$ cat src/rtl/pipe_cla_adder_if.sv
// pipe_cla_adder_if: operand/result handshake bundle for the pipelined lookahead adder
interface pipe_cla_adder_if #(parameter int WIDTH = 16);
    logic             in_valid;
    logic             in_ready;
    logic [WIDTH-1:0] a_in;
    logic [WIDTH-1:0] b_in;
    logic             c_in;
    logic             sub;
    logic             out_valid;
    logic             out_ready;
    logic [WIDTH-1:0] sum;
    logic             c_out;
    logic             ovf;
    modport master (
        output in_valid, a_in, b_in, c_in, sub, out_ready,
        input  in_ready, out_valid, sum, c_out, ovf
    );
    modport slave (
        input  in_valid, a_in, b_in, c_in, sub, out_ready,
        output in_ready, out_valid, sum, c_out, ovf
    );
endinterface

$ cat src/rtl/pipe_cla_adder.sv
// pipe_cla_adder: pipelined add/sub, one 4-bit lookahead group resolved per stage
module pipe_cla_adder #(
    parameter int WIDTH = 16
) (
    input logic clk,
    input logic rst_n,
    pipe_cla_adder_if.slave bus
);
    localparam int N = WIDTH / 4;

    logic             adv;
    logic [WIDTH-1:0] b_eff;

    assign adv = !bus.out_valid | bus.out_ready;
    assign bus.in_ready = adv;
    assign b_eff = bus.sub ? ~bus.b_in : bus.b_in;

    function automatic logic [4:0] cla4(input logic [3:0] a, input logic [3:0] b, input logic ci);
        logic [3:0] p;
        logic [3:0] g;
        logic [4:0] c;
        p = a ^ b;
        g = a & b;
        c[0] = ci;
        c[1] = g[0] | p[0] & ci;
        c[2] = g[1] | p[1] & g[0] | p[1] & p[0] & ci;
        c[3] = g[2] | p[2] & g[1] | p[2] & p[1] & g[0] | p[2] & p[1] & p[0] & ci;
        c[4] = g[3] | p[3] & g[2] | p[3] & p[2] & g[1] | p[3] & p[2] & p[1] & g[0]
             | p[3] & p[2] & p[1] & p[0] & ci;
        return {c[4], p ^ c[3:0]};
    endfunction

    for (genvar k = 0; k < N; k++) begin : g_stage
        logic [3:0]     ga;
        logic [3:0]     gb;
        logic           ci;
        logic           vi;
        logic [4:0]     r;
        logic [4*k+3:0] s_n;
        logic [4*k+3:0] s_q;
        logic           c_q;
        logic           v_q;

        if (k == 0) begin : g_in
            assign ga  = bus.a_in[3:0];
            assign gb  = b_eff[3:0];
            assign ci  = bus.sub | bus.c_in;
            assign vi  = bus.in_valid;
            assign s_n = r[3:0];
        end else begin : g_in
            assign ga  = g_stage[k-1].g_fwd.a_q[3:0];
            assign gb  = g_stage[k-1].g_fwd.b_q[3:0];
            assign ci  = g_stage[k-1].c_q;
            assign vi  = g_stage[k-1].v_q;
            assign s_n = {r[3:0], g_stage[k-1].s_q};
        end

        assign r = cla4(ga, gb, ci);

        always_ff @(posedge clk) begin
            if (!rst_n) begin
                v_q <= 1'b0;
                c_q <= 1'b0;
                s_q <= '0;
            end else if (adv) begin
                v_q <= vi;
                if (vi) begin
                    c_q <= r[4];
                    s_q <= s_n;
                end
            end
        end

        // Only the not-yet-summed upper operand bits travel forward.
        if (k < N - 1) begin : g_fwd
            localparam int R = WIDTH - 4 * (k + 1);
            logic [R-1:0] a_n;
            logic [R-1:0] b_n;
            logic [R-1:0] a_q;
            logic [R-1:0] b_q;
            if (k == 0) begin : g_src
                assign a_n = bus.a_in[WIDTH-1:4];
                assign b_n = b_eff[WIDTH-1:4];
            end else begin : g_src
                assign a_n = g_stage[k-1].g_fwd.a_q[R+3:4];
                assign b_n = g_stage[k-1].g_fwd.b_q[R+3:4];
            end
            always_ff @(posedge clk) begin
                if (!rst_n) begin
                    a_q <= '0;
                    b_q <= '0;
                end else if (adv && vi) begin
                    a_q <= a_n;
                    b_q <= b_n;
                end
            end
        end else begin : g_last
            logic ovf_q;
            // Carry into the MSB is recovered as sum ^ a ^ b_eff of that bit.
            always_ff @(posedge clk) begin
                if (!rst_n)
                    ovf_q <= 1'b0;
                else if (adv && vi)
                    ovf_q <= r[4] ^ (r[3] ^ ga[3] ^ gb[3]);
            end
            assign bus.sum       = s_q;
            assign bus.c_out     = c_q;
            assign bus.ovf       = ovf_q;
            assign bus.out_valid = v_q;
        end
    end
endmodule
$ cat src/flat_wrapper.sv
// flat-port wrapper written by rule: the top's interface ports become plain ports
module pipe_cla_adder_flat 
#(
    parameter int WIDTH = 16
)
  (clk, rst_n, bus_in_valid, bus_a_in, bus_b_in, bus_c_in, bus_sub, bus_out_ready, bus_in_ready, bus_out_valid, bus_sum, bus_c_out, bus_ovf);
  pipe_cla_adder_if #(.WIDTH(WIDTH)) bus_i ();
  input logic clk;
  input logic rst_n;
  input wire logic [$bits(bus_i.in_valid)-1:0] bus_in_valid;
  input wire logic [$bits(bus_i.a_in)-1:0] bus_a_in;
  input wire logic [$bits(bus_i.b_in)-1:0] bus_b_in;
  input wire logic [$bits(bus_i.c_in)-1:0] bus_c_in;
  input wire logic [$bits(bus_i.sub)-1:0] bus_sub;
  input wire logic [$bits(bus_i.out_ready)-1:0] bus_out_ready;
  output wire logic [$bits(bus_i.in_ready)-1:0] bus_in_ready;
  output wire logic [$bits(bus_i.out_valid)-1:0] bus_out_valid;
  output wire logic [$bits(bus_i.sum)-1:0] bus_sum;
  output wire logic [$bits(bus_i.c_out)-1:0] bus_c_out;
  output wire logic [$bits(bus_i.ovf)-1:0] bus_ovf;
  assign bus_i.in_valid = bus_in_valid;
  assign bus_i.a_in = bus_a_in;
  assign bus_i.b_in = bus_b_in;
  assign bus_i.c_in = bus_c_in;
  assign bus_i.sub = bus_sub;
  assign bus_i.out_ready = bus_out_ready;
  assign bus_in_ready = bus_i.in_ready;
  assign bus_out_valid = bus_i.out_valid;
  assign bus_sum = bus_i.sum;
  assign bus_c_out = bus_i.c_out;
  assign bus_ovf = bus_i.ovf;
  pipe_cla_adder #(.WIDTH(WIDTH)) u_core (.clk(clk), .rst_n(rst_n), .bus(bus_i));
endmodule
$ cat config.mk
export PLATFORM = asap7
export DESIGN_NAME = pipe_cla_adder_flat
export DESIGN_NICKNAME = d
export VERILOG_FILES = /design/src/rtl/pipe_cla_adder_if.sv /design/src/rtl/pipe_cla_adder.sv /design/src/flat_wrapper.sv
export SDC_FILE = /design/constraint.sdc
export NUM_CORES = 1
export LEC_CHECK = 0
export ABC_AREA = 1
export BUFFER_PORTS_ARGS = -buffer_cell BUFx2_ASAP7_75t_R
export CAP_MARGIN = 10
export CORE_ASPECT_RATIO = 1.25
export CORE_MARGIN = 1
export CORE_UTILIZATION = 36
export CORNER = BC
export DETAILED_ROUTE_END_ITERATION = 16
export PLACE_DENSITY = 0.65
export SLEW_MARGIN = 15
export SYNTH_ARGS = -nofsm -noshare
export SYNTH_HDL_FRONTEND = slang
export SYNTH_SLANG_ARGS = --single-unit
$ cat constraint.sdc
# times in ps, capacitances in fF
create_clock -name clk -period 385 [get_ports clk]
set_input_delay 57.75 -clock clk [delete_from_list [all_inputs] [get_ports clk]]
set_output_delay 57.75 -clock clk [all_outputs]
set_load 0.5 [all_outputs]
==> qor.yml, run 1 <==
wl_m3_um: 463
die_width_um: 13.9
tightest_slew_ps: 148
slew_headroom_pct: 53.8
rows: 54
wl_m2_um: 385
syn_inst: 452
p_total_mw: 0.841
timing.critical_path.from_type: "register"
clkPwrFrac_pct: 31.9
hold_violations: 0
die_area_um2: 235
final_nets: 543
fillers: 834
final_core_util_pct: 41.3
crit_type: "reg2reg"
start_util_pct: 36.9
diodes: 0
worstPathMaxFanout: 22
cts-resized-gates: 0
critPathMaxStageDelay_ps: 63
hold_class: "in2reg"
crit_family: "buffers and inverters"
synth-seq-area-share_pct: 44.2
avgSynthCellArea_um2: 0.141
clockRootBuffer: "BUFx4"
layout_common_cells: "DFFHQNx1 (97), AOI21x1 (65), AO21x1 (63)"
rsz0062_at_grt: "false"
num_io_pins: 58
finalClockSkew_ps: 3.71
fmax_mhz: 4020
grt_max_degree: 48
core_area_um2: 173
grt_pass1_wl_um: 1630
layout_commonest_cell: "DFFHQNx1"
cp_cell_sequence: "NOR2x2 -> NOR2x1 -> INVx1 -> BUFx3 -> AOI21x1"
worstPathArrival_ps: 288
port_buffers: 57
comb_power_share_pct: 17.0
p_sw_share_pct: 26.5
holdBufCountCts: 0
crit_buf_inv: 2
first_global_vias: 3601
syn_nets: 500
routed_wl_um: 947
p_int_mw: 0.618
ys_warn_count: 1
cts_made_buffers: 9
clock_latency_ps: 49
clock_path_buffers: 2
cts_tree: "built"
num_vias: 3667
drv_slew: 0
drive_gt1_share_pct: 34.2
worst_setup_path_end_kind: "register"
track_usage_pct: 5.20
finalSetupViolCount: 0
cp_slowest_cell: "INVx1"
min_period_ps: 249
p_sw_mw: 0.222
drt_pre_antenna_iters: 4
wl_m4_um: 60
status: "complete, no violations"
synth_cell_type_count: 28
finalSetupTns_ps: 0
syn_area_um2: 63.9
p_per_area_mw_per_mm2: 11800
drcViolationCount: 0
detail-route-antenna-nets: 0
routedWlPerCell_um: 1.56
cts.sinks: 97
cts.htree.levels: 3
p_seq_share_pct: 51.2
gr-total-overflow: 0
maxCapViolCount: 0
vias_per_cell: 6.03
period_share_pct: 64.6
die_h_um: 16.9
synth_seq_cells: 97
vdd_drop_max_mv: 3.14
hpwlAfterDp_um: 718
worstPathRequired_ps: 424
cts.clk_slew.worst_paths_ps: 22
p_leak_nw: 41.2
first_iter_violations: 68
synthToLayoutAreaGrowth_pct: 11.9
place_congestion: 0.514
dpl_worst_slack_ps: 114
fin_ws_ps: 136
postCtsSetupRepairBufs: 0
[power by group through the flow]
stage / Combinational (mW) / Sequential, mW / Clock [mW]
floorplan: 0.127 / 0.442 / 0
global placement: 0.143 / 0.445 / 0
detailed placement: 0.144 / 0.445 / 0
CTS: 0.144 / 0.430 / 0.271
global route: 0.151 / 0.432 / 0.282
finish: 0.143 / 0.430 / 0.268
[cells by family (layout without fill, tap and decap cells)]
group / after synthesis / after routing / synth area share (%)
buffers and inverters: 78 / 126 / 7.39
XOR/XNOR: 27 / 27 / 6.79
adder cells (fa/ha/maj): 10 / 10 / 3.19
AO/OA/AOI/OAI: 193 / 193 / 31.7
AND/OR/NAND/NOR: 47 / 47 / 6.70
flip-flops: 97 / 97 / 44.2
[Yosys cell counts (all sizes together)]
library cell,n,area share [%]
AND2,2,0.36
AND3,1,0.14
AO21,63,8.6
AO22,2,0.41
AO221,1,0.23
AOI21,65,12
BUF,29,3.9
DFFHQN,97,44
FA,10,3.2
INV,49,3.5
NAND2,26,3.6
NOR2,15,2.1
OA21,36,5.7
OA211,20,3.6
OAI21,4,0.73
OAI22,2,0.46
OR2,3,0.41
XNOR2,2,0.50
XOR2,25,6.3
[per-stage QoR]
step | hold WS, ps | cells | cell area, µm²
3_3_place_gp | 35.4 | 592 | 69.1
3_5_place_dp | 35.7 | 592 | 69.1
4_1_cts | 19.7 | 608 | 71.5
2_1_floorplan | 34.3 | 452 | 63.9
5_1_grt | 18.2 | 608 | 71.5
6_report | 20.6 | 608 | 71.5
[path summary, 6_finish.rpt]
check / slack [ps] / from / cells after the start / to
worst min register to register: 36 / u_core.g_stage[1].g_fwd.b_q[4] / 1 / u_core.g_stage[1].g_fwd.b_q[4]
worst min-delay path: 21 / bus_a_in[4] / 2 / u_core.g_stage[0].g_fwd.a_q[0]
worst max register to register: 136 / u_core.bus.out_valid / 5 / u_core.g_stage[2].s_q[1]
worst max-delay path: 136 / u_core.bus.out_valid / 5 / u_core.g_stage[2].s_q[1]
[metal layers]
metal / up-vias / GRT usage, % / part of all wire (%)
M4: 39 / 1.67 / 6.3
M7: - / 0 / 0
M1: 1565 / - / -
M3: 107 / 10.1 / 49
M2: 1956 / 11.7 / 41
M5: 0 / 2.04 / 4.1
M6: 0 / 0 / 0
[registers in the layout (all words and copies together), names as in the netlist]
name	flops
u_core.bus.out_valid	1
u_core.bus.c_out	1
u_core.g_stage.g_fwd.a_q	24
u_core.g_stage.g_fwd.b_q	24
u_core.g_stage.v_q	3
u_core.g_stage.c_q	3
u_core.bus.ovf	1
u_core.bus.sum	16
u_core.g_stage.s_q	24
[cell type report]
type	instances	area (µm²)	share of cell area [%]
tap	108	3.15	4.40
clock buffer	12	1.87	2.61
timing repair buffer	61	4.51	6.30
multi-input combinational	277	30.9	43.3
sequential	97	28.3	39.5
clock inverter	4	0.539	0.754
inverter	49	2.25	3.14
[worst reg2reg max path, stage delays in order (launching register included)]
cell      delay [ps]
DFFHQNx1          47
NOR2x2            21
NOR2x1            52
INVx1             66
BUFx3             39
AOI21x1           14
(Power assumes the default switching activity.)
==> run 2: changes to the inputs <==
Clock period 385 ps to 240 ps, I/O delays scaled along.
==> run 2 against run 1 <==
Effect of this change:
- clock skew fell by 0.27 ps
- combinational power rose by 62%
- via count rose by 1.6%
- die area did not move
- cell area rose by 1.0%
- cell count rose by 1.3%
- clock power rose by 68%
- global-route usage barely moved
- first-iteration DRC count rose by 4.4%
- largest cell class unchanged
- highest routed layer unchanged
==> qor.yml, run 2 (synthesis results as in run 1) <==
layout_common_cells: "DFFHQNx1 (97), AOI21x1 (65), AO21x1 (63)"
vdd_drop_max_mv: 5.15  # +64%
crit_type: "reg2reg"
timing.critical_path.from_type: "register"
top_regs: "u_core.g_stage.g_fwd.a_q: 24 flops, u_core.g_stage.g_fwd.b_q: 24 flops, u_core.g_stage.s_q: 24 flops"
start_util_pct: 36.9  # unchanged
p_seq_share_pct: 50.3  # -0.9 points
die_area_um2: 235  # unchanged
track_usage_pct: 5.17  # -0.035 points
holdBufCountCts: 2  # +2
vias_per_cell: 6.05  # +0.24%
p_sw_mw: 0.357  # +60%
num_vias: 3724  # +1.6%
diodes: 0  # unchanged
gr-total-overflow: 0  # unchanged
crit_family: "flip-flops"
clkPwrFrac_pct: 32.8  # +0.9 points
p_per_area_mw_per_mm2: 19000  # +62%
cp_slowest_cell: "DFFHQNx1"
drt_pre_antenna_iters: 2  # -2
maxCapViolCount: 0  # unchanged
clock_latency_ps: 49  # about the same
cts-resized-gates: 0  # unchanged
drv_slew: 0  # unchanged
status: "complete, no violations"
detail-route-antenna-nets: 0  # unchanged
worstPathMaxFanout: 47  # +110%
wl_m4_um: 51  # -15%
rsz0062_at_grt: "false"
finalSetupTns_ps: 0  # unchanged
routedWlPerCell_um: 1.54  # -0.88%
path_common_cell: "OA21x2"
die_h_um: 16.9  # unchanged
crit_buf_inv: 3  # +1
first_global_vias: 3604  # +0.083%
postCtsSetupRepairBufs: 0  # unchanged
critPathMaxStageDelay_ps: 46  # -17 ps
fin_ws_ps: 47.4  # -89.1 ps
clock_path_buffers: 2  # unchanged
rows: 54  # unchanged
tightest_slew_ps: 73.5  # -74.5 ps
hpwlAfterDp_um: 747  # +4.0%
p_leak_nw: 42.1  # +2.2%
dpl_worst_slack_ps: 41.4  # -73.1 ps
wl_m3_um: 455  # -1.7%
core_area_um2: 173  # unchanged
cts.clk_slew.worst_paths_ps: 22  # about the same
worstPathArrival_ps: 234  # -54 ps
clockRootBuffer: "BUFx4"
hold_class: "in2reg"
grt_pass1_wl_um: 1610  # -1.5%
period_share_pct: 80.2  # +16 points
slew_headroom_pct: 77.0  # +23 points
final_area_um2: 72.3  # +1.0%
min_period_ps: 193  # -55.9 ps
die_width_um: 13.9  # unchanged
comb_power_share_pct: 16.9  # about the same
worstPathRequired_ps: 281  # -143 ps
routed_wl_um: 951  # +0.42%
p_total_mw: 1.37  # +63%
p_int_mw: 1.02  # +64%
num_io_pins: 58  # unchanged
final_nets: 551  # +1.5%
wl_m2_um: 402  # +4.4%
port_buffers: 57  # unchanged
rrSetupSlack_ps: 47  # -89 ps
finalSetupViolCount: 0  # unchanged
cts.sinks: 97  # unchanged
cp_cell_sequence: "NOR2x2 -> INVx4 -> AND2x4 -> INVx2 -> BUFx6f -> OA21x2 -> OA21x2"
drive_gt1_share_pct: 35.2  # +1.0 points
cts.htree.levels: 3  # unchanged
grt_max_degree: 48  # unchanged
place_congestion: 0.523  # +1.7%
cts_tree: "built"
layout_commonest_cell: "DFFHQNx1"
first_iter_violations: 71  # +4.4%
p_sw_share_pct: 26.0  # -0.46 points
worst_setup_path_end_kind: "register"
drcViolationCount: 0  # unchanged
finalClockSkew_ps: 3.44  # -0.269 ps
synthToLayoutAreaGrowth_pct: 13.0
place_area_um2: 69.8  # +0.93%
cts_made_buffers: 9  # unchanged
fmax_mhz: 5190  # +29%
hold_violations: 0  # unchanged
[run 2: final cells by class]
cell class                 instances  area, µm²
tap                              108       3.15
multi-input combinational        277       30.9
fill                             865        101
timing repair buffer              69       5.29
sequential                        97       28.3
clock inverter                     3      0.292
clock buffer                      13       2.06
inverter                          49       2.25
[run 2: final timing paths]
| path | cells after the start | startpoint | end |
|---|---|---|---|
| setup / recovery | 7 | u_core.bus.out_valid | u_core.g_stage[0].g_fwd.b_q[3] |
| hold / removal | 2 | bus_a_in[15] | u_core.g_stage[0].g_fwd.a_q[11] |
| setup reg to reg | 7 | u_core.bus.out_valid | u_core.g_stage[0].g_fwd.b_q[3] |
| hold reg to reg | 1 | u_core.g_stage[2].s_q[5] | u_core.g_stage[2].s_q[5] |
[run 2: stage by stage]
| step | hold WS [ps] | std cells | utilization [%] |
|---|---|---|---|
| after floorplan | 34.3 | 452 | - |
| after global placement | 35.5 | 598 | 40.3 |
| after detailed placement | 35.7 | 598 | 40.3 |
| after CTS | 3.96 | 616 | 41.7 |
| after global routing | 1.73 | 616 | 41.7 |
| final | 5.05 | 616 | 41.7 |
[run 2: metal layers]
| metal | global-route usage, % | part of all wire (%) |
|---|---|---|
| M6 | 0 | 0 |
| M2 | 11.4 | 42 |
| M7 | 0 | 0 |
| M3 | 10.1 | 48 |
| M5 | 2.41 | 4.4 |
| M4 | 1.43 | 5.4 |
[run 2: worst register-to-register path: cells and delay by family (launching register included)]
kind,cells,stage delay (ps)
AOI/OAI and AO/OA,2,50
buffers and inverters,3,46
DFF,1,46
and+or+nand+nor,2,43
[run 2: power by group through the flow]
stage / Sequential [mW] / Clock (mW) / Combinational [mW]
finish: 0.690 / 0.451 / 0.232
global route: 0.692 / 0.474 / 0.244
CTS: 0.690 / 0.457 / 0.234
detailed placement: 0.714 / 0 / 0.233
global placement: 0.713 / 0 / 0.230
floorplan: 0.710 / 0 / 0.203
